$ cat src/rtl/gcd_pkg.sv
// gcd_pkg: shared state encoding and default sizing for the GCD arbiter slice
package gcd_pkg;
  typedef enum logic [1:0] {IDLE, ABS, RUN, DONE} state_e;
  localparam int DEF_N_REQ    = 2;
  localparam int DEF_WIDTH    = 8;
  localparam int DEF_MAX_ITER = 255;
endpackage

$ cat src/rtl/gcd_arbiter_if.sv
// gcd_arbiter_if: requester-side operand/request bus and tagged result bus
interface gcd_arbiter_if #(
  parameter int N_REQ = 2,
  parameter int WIDTH = 8
) ();
  logic [N_REQ-1:0]       req, gnt;
  logic [N_REQ*WIDTH-1:0] a_in, b_in;
  logic                   busy, res_valid, res_err;
  logic [2:0]             res_id;
  logic [WIDTH-1:0]       result;
  modport master (output req, a_in, b_in, input gnt, busy, res_valid, res_id, result, res_err);
  modport slave  (input req, a_in, b_in, output gnt, busy, res_valid, res_id, result, res_err);
endinterface

$ cat src/rtl/gcd_core.sv
// gcd_core: subtract-based GCD engine with magnitude stage and iteration timeout
module gcd_core import gcd_pkg::*; #(
  parameter int WIDTH    = DEF_WIDTH,
  parameter int MAX_ITER = DEF_MAX_ITER
) (
  input  logic             clk,
  input  logic             rst_n,
  input  logic             start_i,
  input  logic [WIDTH-1:0] a_i,
  input  logic [WIDTH-1:0] b_i,
  output logic             busy_o,
  output logic             done_o,
  output logic             err_o,
  output logic [WIDTH-1:0] result_o
);
  localparam int CW = $clog2(MAX_ITER + 2);
  state_e           state_q;
  logic [WIDTH-1:0] x_q, y_q, res_q, x_d, y_d, res_d;
  logic [CW-1:0]    cnt_q;
  logic             done_q, err_q, fin, tmo, zz;
  function automatic logic [WIDTH-1:0] mag(input logic [WIDTH-1:0] v);
    return v[WIDTH-1] ? -v : v;
  endfunction
  always_comb begin
    zz    = x_q == '0 && y_q == '0;
    fin   = x_q == '0 || y_q == '0 || x_q == y_q;
    tmo   = cnt_q == CW'(MAX_ITER + 1);
    res_d = fin ? (x_q == '0 ? y_q : x_q) : '0;
    x_d   = x_q > y_q ? x_q - y_q : x_q;
    y_d   = x_q > y_q ? y_q : y_q - x_q;
  end
  // operands are latched raw on start and folded to magnitudes in ABS
  always_ff @(posedge clk) begin
    if (!rst_n) begin
      state_q <= IDLE;
      x_q     <= '0;
      y_q     <= '0;
      res_q   <= '0;
      cnt_q   <= '0;
      done_q  <= 1'b0;
      err_q   <= 1'b0;
    end else begin
      case (state_q)
        IDLE: if (start_i) begin
          x_q     <= a_i;
          y_q     <= b_i;
          state_q <= ABS;
        end
        ABS: begin
          x_q     <= mag(x_q);
          y_q     <= mag(y_q);
          cnt_q   <= '0;
          state_q <= RUN;
        end
        RUN: if (fin || tmo) begin
          res_q   <= res_d;
          err_q   <= zz || !fin;
          done_q  <= 1'b1;
          state_q <= DONE;
        end else begin
          x_q   <= x_d;
          y_q   <= y_d;
          cnt_q <= cnt_q + 1'b1;
        end
        DONE: begin
          done_q  <= 1'b0;
          state_q <= IDLE;
        end
      endcase
    end
  end
  assign busy_o   = state_q != IDLE;
  assign done_o   = done_q;
  assign err_o    = err_q;
  assign result_o = res_q;
endmodule

$ cat src/rtl/gcd_arbiter.sv
// gcd_arbiter: round-robin sharing of one GCD engine among N_REQ requesters,
// results tagged with the owning requester id
module gcd_arbiter import gcd_pkg::*; #(
  parameter int N_REQ    = DEF_N_REQ,
  parameter int WIDTH    = DEF_WIDTH,
  parameter int MAX_ITER = DEF_MAX_ITER
) (
  input logic          CLOCK_50,
  input logic          RESET_N,
  gcd_arbiter_if.slave bus
);
  logic [N_REQ-1:0] gnt_q;
  logic [2:0]       ptr_q, id_q, sel;
  logic             hit, start, busy;
  // scan downward so the lowest offset from the pointer wins
  always_comb begin
    sel = '0;
    hit = 1'b0;
    for (int i = N_REQ - 1; i >= 0; i--) begin
      if (bus.req[(int'(ptr_q) + i) % N_REQ]) begin
        sel = 3'((int'(ptr_q) + i) % N_REQ);
        hit = 1'b1;
      end
    end
  end
  assign start = hit && !busy;
  always_ff @(posedge CLOCK_50) begin
    if (!RESET_N) begin
      gnt_q <= '0;
      ptr_q <= '0;
      id_q  <= '0;
    end else begin
      gnt_q <= start ? N_REQ'(1) << sel : '0;
      if (start) begin
        id_q  <= sel;
        ptr_q <= int'(sel) == N_REQ - 1 ? '0 : sel + 3'd1;
      end
    end
  end
  gcd_core #(.WIDTH(WIDTH), .MAX_ITER(MAX_ITER)) u_core (
    .clk      (CLOCK_50),
    .rst_n    (RESET_N),
    .start_i  (start),
    .a_i      (bus.a_in[sel*WIDTH +: WIDTH]),
    .b_i      (bus.b_in[sel*WIDTH +: WIDTH]),
    .busy_o   (busy),
    .done_o   (bus.res_valid),
    .err_o    (bus.res_err),
    .result_o (bus.result)
  );
  assign bus.gnt    = gnt_q;
  assign bus.res_id = id_q;
  assign bus.busy   = busy;
endmodule
$ cat src/flat_wrapper.sv
// flat-port wrapper written by rule: the top's interface ports become plain ports
module gcd_arbiter_flat import gcd_pkg::*;
#(
  parameter int N_REQ    = DEF_N_REQ,
  parameter int WIDTH    = DEF_WIDTH,
  parameter int MAX_ITER = DEF_MAX_ITER
)
  (CLOCK_50, RESET_N, bus_req, bus_a_in, bus_b_in, bus_gnt, bus_busy, bus_res_valid, bus_res_id, bus_result, bus_res_err);
  gcd_arbiter_if #(.N_REQ(N_REQ), .WIDTH(WIDTH)) bus_i ();
  input logic CLOCK_50;
  input logic RESET_N;
  input wire logic [$bits(bus_i.req)-1:0] bus_req;
  input wire logic [$bits(bus_i.a_in)-1:0] bus_a_in;
  input wire logic [$bits(bus_i.b_in)-1:0] bus_b_in;
  output wire logic [$bits(bus_i.gnt)-1:0] bus_gnt;
  output wire logic [$bits(bus_i.busy)-1:0] bus_busy;
  output wire logic [$bits(bus_i.res_valid)-1:0] bus_res_valid;
  output wire logic [$bits(bus_i.res_id)-1:0] bus_res_id;
  output wire logic [$bits(bus_i.result)-1:0] bus_result;
  output wire logic [$bits(bus_i.res_err)-1:0] bus_res_err;
  assign bus_i.req = bus_req;
  assign bus_i.a_in = bus_a_in;
  assign bus_i.b_in = bus_b_in;
  assign bus_gnt = bus_i.gnt;
  assign bus_busy = bus_i.busy;
  assign bus_res_valid = bus_i.res_valid;
  assign bus_res_id = bus_i.res_id;
  assign bus_result = bus_i.result;
  assign bus_res_err = bus_i.res_err;
  gcd_arbiter #(.N_REQ(N_REQ), .WIDTH(WIDTH), .MAX_ITER(MAX_ITER)) u_core (.CLOCK_50(CLOCK_50), .RESET_N(RESET_N), .bus(bus_i));
endmodule
$ cat config.mk
export PLATFORM = ihp-sg13g2
export DESIGN_NAME = gcd_arbiter_flat
export DESIGN_NICKNAME = d
export VERILOG_FILES = /design/src/rtl/gcd_pkg.sv /design/src/rtl/gcd_arbiter_if.sv /design/src/rtl/gcd_core.sv /design/src/rtl/gcd_arbiter.sv /design/src/flat_wrapper.sv
export SDC_FILE = /design/constraint.sdc
export NUM_CORES = 1
export LEC_CHECK = 0
export BUFFER_PORTS_ARGS = -buffer_cell sg13g2_buf_4
export CAP_MARGIN = 25
export CORE_MARGIN = 22
export CORE_UTILIZATION = 30
export CTS_CLUSTER_DIAMETER = 150
export DETAILED_ROUTE_END_ITERATION = 12
export PLACE_DENSITY_LB_ADDON = 0.2
export SLEW_MARGIN = 20
export SYNTH_ARGS = -nofsm -noshare
export SYNTH_HDL_FRONTEND = slang
export SYNTH_SLANG_ARGS = --single-unit
$ cat constraint.sdc
create_clock -name CLOCK_50 -period 4 [get_ports CLOCK_50]
set_clock_uncertainty 0.05 [all_clocks]
set_input_delay 0.2 -clock CLOCK_50 [delete_from_list [all_inputs] [get_ports CLOCK_50]]
set_output_delay 0.2 -clock CLOCK_50 [all_outputs]
set_load 0.02 [all_outputs]
$ cat ihp-sg13g2_excerpts/config.mk
# Some lines of ihp-sg13g2/config.mk
# A value set with ?= is a default, which the design's own settings replace.
export DONT_USE_CELLS += \
sg13g2_lgcp_1 \
sg13g2_sighold \
sg13g2_slgcp_1 \
sg13g2_dfrbp_2
export IO_PLACER_V ?= Metal2
export IO_PLACER_H ?= Metal3
export MIN_ROUTING_LAYER    ?= Metal2
export MAX_ROUTING_LAYER    ?= Metal5
$ cat ihp-sg13g2_excerpts/tech.lef
# Some lines of ihp-sg13g2/lef/sg13g2_tech.lef
LAYER Metal2
  TYPE ROUTING ;
  DIRECTION VERTICAL ;
  PITCH 0.48 ;
  WIDTH 0.20 ;
END Metal2
LAYER Metal3
  TYPE ROUTING ;
  DIRECTION HORIZONTAL ;
  PITCH 0.42 ;
  WIDTH 0.20 ;
END Metal3
LAYER Metal4
  TYPE ROUTING ;
  DIRECTION VERTICAL ;
  PITCH 0.48 ;
  WIDTH 0.20 ;
END Metal4
LAYER Metal5
  TYPE ROUTING ;
  DIRECTION HORIZONTAL ;
  PITCH 0.42 ;
  WIDTH 0.20 ;
END Metal5
# Some lines of ihp-sg13g2/lef/sg13g2_stdcell.lef
SITE CoreSite
  CLASS CORE ;
  SIZE 0.48 BY 3.78 ;
END CoreSite
$ cat ihp-sg13g2_excerpts/setRC.tcl
# Some lines of ihp-sg13g2/setRC.tcl
# kohm/um and pF/um, for estimates until the routed wires are extracted.
set_layer_rc -layer Metal2 -resistance 2.53519E-03 -capacitance 1.69121E-04
set_layer_rc -layer Metal3 -resistance 1.54329E-03 -capacitance 1.82832E-04
set_layer_rc -layer Metal4 -resistance 6.31424E-04 -capacitance 1.66454E-04
set_layer_rc -layer Metal5 -resistance 6.84051E-04 -capacitance 8.57431E-05
set_wire_rc -signal -resistance 2.07259E-03 -capacitance 1.73072E-04
set_wire_rc -clock -resistance 2.48603E-03 -capacitance 1.44812E-04
$ cat ihp-sg13g2_excerpts/cells.lib
/* Parts of the Liberty data used for synthesis and timing (excerpt, values as in the source).
   Cells: for some kinds of gate, the type with the most instances after synthesis. Some cells of
   the worst setup path after synthesis are included. Some of that path's arcs have their delay
   table, in full. Everything else is left out. */
/* ihp-sg13g2/lib/sg13g2_stdcell_typ_1p20V_25C.lib */
library (sg13g2_stdcell_typ_1p20V_25C) {
  delay_model : table_lookup;
  capacitive_load_unit (1,pf);
  leakage_power_unit : "1pW";
  time_unit : "1ns";
  voltage_unit : "1V";
  input_threshold_pct_fall : 50;
  input_threshold_pct_rise : 50;
  nom_temperature : 25;
  nom_voltage : 1.2;
  output_threshold_pct_fall : 50;
  output_threshold_pct_rise : 50;
  slew_lower_threshold_pct_fall : 20;
  slew_lower_threshold_pct_rise : 20;
  slew_upper_threshold_pct_fall : 80;
  slew_upper_threshold_pct_rise : 80;
  operating_conditions (sg13g2_stdcell_typ_1p20V_25C) {
    process : 1;
    temperature : 25;
    voltage : 1.2;
  }
  lu_table_template (TIMING_DELAY_7x7ds1) {
    variable_1 : input_net_transition;
    variable_2 : total_output_net_capacitance;
  }
  cell (sg13g2_dfrbpq_1) {
    area : 48.9888;
    cell_leakage_power : 510.516;
    pin (Q) {
      direction : "output";
      function : "IQ";
    }
    pin (CLK) {
      direction : "input";
      capacitance : 0.00276968;
    }
    pin (D) {
      direction : "input";
      capacitance : 0.00141962;
    }
    pin (RESET_B) {
      direction : "input";
      capacitance : 0.00508666;
    }
    ff (IQ,IQN) {
      clear : "RESET_B'";
      clocked_on : "CLK";
      next_state : "D";
    }
  }
  cell (sg13g2_nand4_1) {
    area : 10.8864;
    pin (Y) {
      direction : "output";
      function : "!(A*B*C*D)";
      timing () {
        related_pin : "B";
        timing_sense : negative_unate;
        timing_type : combinational;
        cell_fall (TIMING_DELAY_7x7ds1) {
          index_1 ("0.0186, 0.0966, 0.174, 0.3294, 0.6408, 1.263, 2.5074");
          index_2 ("0.001, 0.0234, 0.039, 0.0648, 0.108, 0.18, 0.3");
          values ( \
            "0.0712232, 0.249198, 0.371532, 0.573904, 0.912287, 1.4768, 2.41725", \
            "0.0971045, 0.281225, 0.404159, 0.607289, 0.945852, 1.51009, 2.45048", \
            "0.115536, 0.311595, 0.435433, 0.638403, 0.97753, 1.54208, 2.48256", \
            "0.142168, 0.366828, 0.495835, 0.701153, 1.0408, 1.60588, 2.54714", \
            "0.179651, 0.458491, 0.602686, 0.821321, 1.16821, 1.73442, 2.67545", \
            "0.235331, 0.597597, 0.774187, 1.02576, 1.4034, 1.98936, 2.93715", \
            "0.322433, 0.80121, 1.02814, 1.34115, 1.78887, 2.44142, 3.4374" \
          );
        }
      }
    }
    pin (A) {
      direction : "input";
      capacitance : 0.00287103;
    }
    pin (B) {
      direction : "input";
      capacitance : 0.00301034;
    }
    pin (C) {
      direction : "input";
      capacitance : 0.00302907;
    }
    pin (D) {
      direction : "input";
      capacitance : 0.00299934;
    }
  }
  cell (sg13g2_nor2_1) {
    area : 7.2576;
    cell_leakage_power : 82.9235;
    pin (Y) {
      direction : "output";
      function : "!(A+B)";
    }
    pin (A) {
      direction : "input";
      capacitance : 0.00304068;
    }
    pin (B) {
      direction : "input";
      capacitance : 0.00291906;
    }
  }
  cell (sg13g2_nor3_2) {
    area : 16.3296;
    pin (Y) {
      direction : "output";
      function : "!(A+B+C)";
      timing () {
        related_pin : "B";
        timing_sense : negative_unate;
        timing_type : combinational;
        cell_fall (TIMING_DELAY_7x7ds1) {
          index_1 ("0.0186, 0.0966, 0.174, 0.3294, 0.6408, 1.263, 2.5074");
          index_2 ("0.001, 0.0468, 0.078, 0.1296, 0.216, 0.36, 0.6");
          values ( \
            "0.0259962, 0.0790378, 0.113762, 0.17102, 0.266748, 0.426286, 0.691721", \
            "0.0530125, 0.125909, 0.163097, 0.221231, 0.31699, 0.476251, 0.741871", \
            "0.0680966, 0.161696, 0.204908, 0.267986, 0.366034, 0.525532, 0.790942", \
            "0.0881933, 0.215769, 0.270692, 0.346734, 0.456017, 0.622074, 0.888127", \
            "0.114491, 0.29494, 0.369911, 0.469664, 0.605966, 0.797728, 1.08146", \
            "0.145572, 0.404709, 0.511301, 0.648765, 0.833928, 1.07817, 1.41653", \
            "0.178473, 0.542892, 0.699736, 0.90064, 1.15677, 1.49532, 1.93762" \
          );
        }
      }
    }
    pin (A) {
      direction : "input";
      capacitance : 0.00575969;
    }
    pin (B) {
      direction : "input";
      capacitance : 0.0057518;
    }
    pin (C) {
      direction : "input";
      capacitance : 0.00557185;
    }
  }
  cell (sg13g2_o21ai_1) {
    area : 9.072;
    cell_leakage_power : 126.64;
    pin (Y) {
      direction : "output";
      function : "!((A1+A2)*B1)";
    }
    pin (A1) {
      direction : "input";
      capacitance : 0.00337155;
    }
    pin (A2) {
      direction : "input";
      capacitance : 0.0033406;
    }
    pin (B1) {
      direction : "input";
      capacitance : 0.00320963;
    }
  }
}
Use of the excerpt's cells after synthesis
Cells by type
  nor2_1: number 51, area 370.1 µm²
  dfrbpq_1: number 41, area 2008.5 µm²
  o21ai_1: number 37, area 335.7 µm²
  nand4_1: number 3, area 32.7 µm²
  nor3_2: number 1, area 16.3 µm²
  other types (33): number 341, area 3635.2 µm²
  total: number 474, area 6398.5 µm²

Cell delays on the worst setup path before layout
OpenSTA, ideal clock, no wires.
Start of the path
  path type: reg-to-reg
  clock arrival at the launching flip-flop: 0.0000 ns
Arcs
  dfrbpq_1: pins CLK->Q, edges rise->rise, input slew 0.0000 ns, output load 0.0232 pF, cell delay 0.2118 ns, arrival at the output 0.2118 ns
  buf_16: pins A->X, edges rise->rise, input slew 0.1022 ns, output load 0.0324 pF, cell delay 0.1017 ns, arrival at the output 0.3135 ns
  xnor2_1: pins B->Y, edges rise->rise, input slew 0.0259 ns, output load 0.0171 pF, cell delay 0.1460 ns, arrival at the output 0.4595 ns
  nand4_1: pins B->Y, edges rise->fall, input slew 0.1693 ns, output load 0.0084 pF, cell delay 0.1790 ns, arrival at the output 0.6384 ns
  nor4_2: pins D->Y, edges fall->rise, input slew 0.1422 ns, output load 0.0262 pF, cell delay 0.2536 ns, arrival at the output 0.8920 ns
  nor3_2: pins B->Y, edges rise->fall, input slew 0.2835 ns, output load 0.0109 pF, cell delay 0.1077 ns, arrival at the output 0.9997 ns
  and2_1: pins B->X, edges fall->fall, input slew 0.0748 ns, output load 0.0036 pF, cell delay 0.0938 ns, arrival at the output 1.0935 ns
  buf_4: pins A->X, edges fall->fall, input slew 0.0242 ns, output load 0.0230 pF, cell delay 0.0804 ns, arrival at the output 1.1739 ns
  a221oi_1: pins A1->Y, edges fall->rise, input slew 0.0325 ns, output load 0.0039 pF, cell delay 0.1375 ns, arrival at the output 1.3114 ns
  buf_4: pins A->X, edges rise->rise, input slew 0.1204 ns, output load 0.0302 pF, cell delay 0.1460 ns, arrival at the output 1.4574 ns
  o21ai_1: pins A1->Y, edges rise->fall, input slew 0.0505 ns, output load 0.0060 pF, cell delay 0.0792 ns, arrival at the output 1.5367 ns
  a21oi_2: pins A2->Y, edges fall->rise, input slew 0.0576 ns, output load 0.0014 pF, cell delay 0.0660 ns, arrival at the output 1.6027 ns
At the end point
  data arrival time: 1.6027 ns
  data required time: 3.8246 ns
  path slack: 2.2219 ns

==> results.json <==
{
  "crit_required_ps": 4000,
  "max_freq_mhz": 430,
  "antenna_found_initial": 0,
  "cts_root_buffer": "buf_8",
  "grt_pass1_vias": 3517,
  "avgSynthCellArea_sq_um": 13.5,
  "syn_area_sq_um": 6400,
  "cap_violations": 0,
  "cp_max_fo": 8,
  "first_iter_violations": 142,
  "ys_ff_latch": 41,
  "dieArea_sq_um": 36100,
  "p_leak_nw": 867,
  "clkTransAtPathRegs_ps": 30,
  "r2r_start": "u_core.u_core.x_q[4]$_SDFFE_PN0P_",
  "setup_viol": 0,
  "hold_violations": 0,
  "io-pin-count": 52,
  "hold_depth": 2,
  "numCtsBuffers": 9,
  "wl_um": 15800,
  "relSlewSlack": 0.840,
  "grt.busiest_layer": "Metal2",
  "grt_use_metal4": 0,
  "postCtsHoldBufs": 0,
  "cts_tree": "built",
  "arrival_ps": 2330,
  "vias": 3503,
  "grt_max_degree": 9,
  "layout-drive-gt1-share": 0.120,
  "setup.worst_path.start": "u_core.u_core.x_q[4]$_SDFFE_PN0P_",
  "cts.sinks": 41,
  "finalSetupTns_ps": 0,
  "seq_area_sq_um": 2010,
  "rr_endpoint": "u_core.u_core.x_q[3]$_SDFFE_PN0P_",
  "stdcell_area_sq_um": 7430,
  "r2r_slack_ps": 1670,
  "synth_warnings": 1,
  "fp.dieW_um": 190,
  "ff2ff_path_depth": 11,
  "startpoint_type": "flop",
  "fillers": 1434,
  "drtPass1Iterations": 4,
  "fp-row-count": 38,
  "path_class": "flop to flop",
  "min_to": "u_core.u_core.cnt_q[1]$_SDFFE_PN0P_",
  "dp_cells": 553,
  "ys_seq_area_frac": 0.314,
  "core-area_sq_um": 21000,
  "grt_pass1_wl_um": 24200,
  "critPathCaptureType": "flop",
  "port_buffers": 49,
  "antenna_left": 0,
  "nNetsFinal": 600,
  "wire_per_inst_um": 27.7,
  "grt_util_metal3": 0.101,
  "drc": 0,
  "diodes": 0,
  "period_needed_ps": 2330,
  "synth_cells": 474,
  "dpl_cell_area_sq_um": 7180,
  "metal2_usage": 0.142,
  "worst_pin_slew_ps": 402,
  "taps": 0,
  "start_util": 0.305,
  "synth_cell_types": 38,
  "clk_latency_ps": 180,
  "htree_levels": 3,
  "area_growth_pct": 16.1,
  "outcome": "completed",
  "slew_violations": 0,
  "dp_hpwl_um": 12600,
  "multi_input_area_sq_um": 3840,
  "routabilityCongestion": 0.518,
  "min_from": "RESET_N",
  "synthFlopType": "dfrbpq_1",
  "power_density_nw_per_um2": 273,
  "cts_max_path_buffers": 2,
  "fin_cells": 569,
  "vdd_drop_max_mv": 4.22,
  "die_y_um": 190,
  "period_share": 0.581,
  "avgViaCountPerCell": 6.16,
  "drv_fanout": 0,
  "cts_resized": 0,
  "cts_setup_buffers": 0,
  "hp-class": "primary input to flop",
  "grt_util_all_layers": 0.0597,
  "rsz0062_at_grt": "false",
  "grt_overflow_total": 0
}
-- sequential cells by signal, indices dropped and copies added (netlist names), 2 cells and up --
| register | cells |
|---|---|
| u_core.u_core.state_q | 2 |
| u_core.bus.gnt | 2 |
| u_core.u_core.y_q | 8 |
| u_core.u_core.cnt_q | 9 |
| u_core.u_core.x_q | 8 |
| u_core.u_core.result_o | 8 |
-- final cells by class --
type	count	area share
multi-input combinational	374	0.516
clock buffer	9	0.0286
tie	43	0.0420
timing repair buffer	83	0.129
sequential	41	0.270
clock inverter	7	0.00513
inverter	12	0.00879
-- worst max-delay path by stage --
| stage | endpoint | depth (start not counted) |
|---|---|---|
| floorplan | u_core.u_core.x_q[3]$_SDFFE_PN0P_ | 11 |
| global placement | u_core.u_core.x_q[6]$_SDFFE_PN0P_ | 11 |
| detailed placement | u_core.u_core.x_q[6]$_SDFFE_PN0P_ | 11 |
| CTS | u_core.u_core.x_q[6]$_SDFFE_PN0P_ | 11 |
| global route | u_core.u_core.x_q[3]$_SDFFE_PN0P_ | 11 |
| finish | u_core.u_core.x_q[3]$_SDFFE_PN0P_ | 11 |
-- layer usage --
layer,vias to the layer above,wire length [um]
Metal5,-,0
Metal4,0,673
Metal3,114,7460
Metal2,1578,7650
Metal1,1811,-
-- cell families after synthesis --
kind of cell           synth area share
AO/OA/AOI/OAI                     0.182
other                           0.00227
flip-flops                        0.314
multiplexers                     0.0510
AND/OR/NAND/NOR                   0.305
XOR/XNOR                         0.0613
buffers and inverters            0.0842
-- stage by stage --
stage	utilization	setup WS [ps]	power, W	hold WS, ps
floorplan	-	2220	0.00153	258
global placement	0.343	1730	0.00173	254
detailed placement	0.343	1720	0.00173	260
CTS	0.355	1700	0.00204	149
global route	0.355	1450	0.00217	153
finish	0.355	1670	0.00203	156
-- cells in the final DEF (no fill, tap or decap) --
master	synthesis	routed
a21o_1	11	11
a21oi_1	28	28
a21oi_2	4	4
a221oi_1	8	8
a22oi_1	24	24
and2_1	16	16
and3_1	4	4
and4_1	2	2
buf_1	30	34
buf_4	6	49
buf_8	1	9
dfrbpq_1	41	41
inv_1	12	19
mux2_1	18	18
nand2_1	32	32
nand2_2	1	1
nand2b_1	24	24
nand3_1	12	12
nand3b_1	9	9
nand4_1	3	3
nor2_1	51	51
nor2_2	1	1
nor2b_1	14	14
nor2b_2	1	1
nor3_1	21	21
nor3_2	1	1
nor4_1	10	10
nor4_2	2	2
o21ai_1	37	37
or2_1	10	10
or3_1	1	1
or4_1	2	2
tiehi	1	41
tielo	1	2
xnor2_1	17	17
xor2_1	10	10
-- cells in the mapped netlist, types with 6 or more instances --
| library cell | count | area share |
|---|---|---|
| nor2_1 | 51 | 0.058 |
| nand3_1 | 12 | 0.017 |
| nor2b_1 | 14 | 0.020 |
| nand2b_1 | 24 | 0.034 |
| nor4_1 | 10 | 0.017 |
| buf_1 | 30 | 0.034 |
| nor3_1 | 21 | 0.030 |
| or2_1 | 10 | 0.014 |
| mux2_1 | 18 | 0.051 |
| a21oi_1 | 28 | 0.040 |
| nand3b_1 | 9 | 0.018 |
| o21ai_1 | 37 | 0.052 |
| dfrbpq_1 | 41 | 0.31 |
| nand2_1 | 32 | 0.036 |
| a21o_1 | 11 | 0.022 |
| a22oi_1 | 24 | 0.041 |
| a221oi_1 | 8 | 0.018 |
| and2_1 | 16 | 0.023 |
| xnor2_1 | 17 | 0.039 |
| buf_2 | 6 | 0.0085 |
| buf_4 | 6 | 0.014 |
| inv_1 | 12 | 0.010 |
| xor2_1 | 10 | 0.023 |
-- power by group --
| part | total [W] | switching [W] | internal [W] |
|---|---|---|---|
| clock network | 0.000300 | 0.000128 | 0.000171 |
| logic | 0.00102 | 0.000603 | 0.000414 |
| registers | 0.000715 | 0.0000626 | 0.000652 |
| total | 0.00203 | 0.000794 | 0.00124 |
-- worst max-delay path: stages (launching register included) --
cell      delay (ps)
dfrbpq_1         270
xnor2_1          260
nand4_1          230
nor4_2           340
nor3_2           130
buf_1            180
nand2_2           80
nor2_2            40
a221oi_1         170
buf_1            240
o21ai_1          130
a21oi_2           70
(Power assumes the default switching activity.)
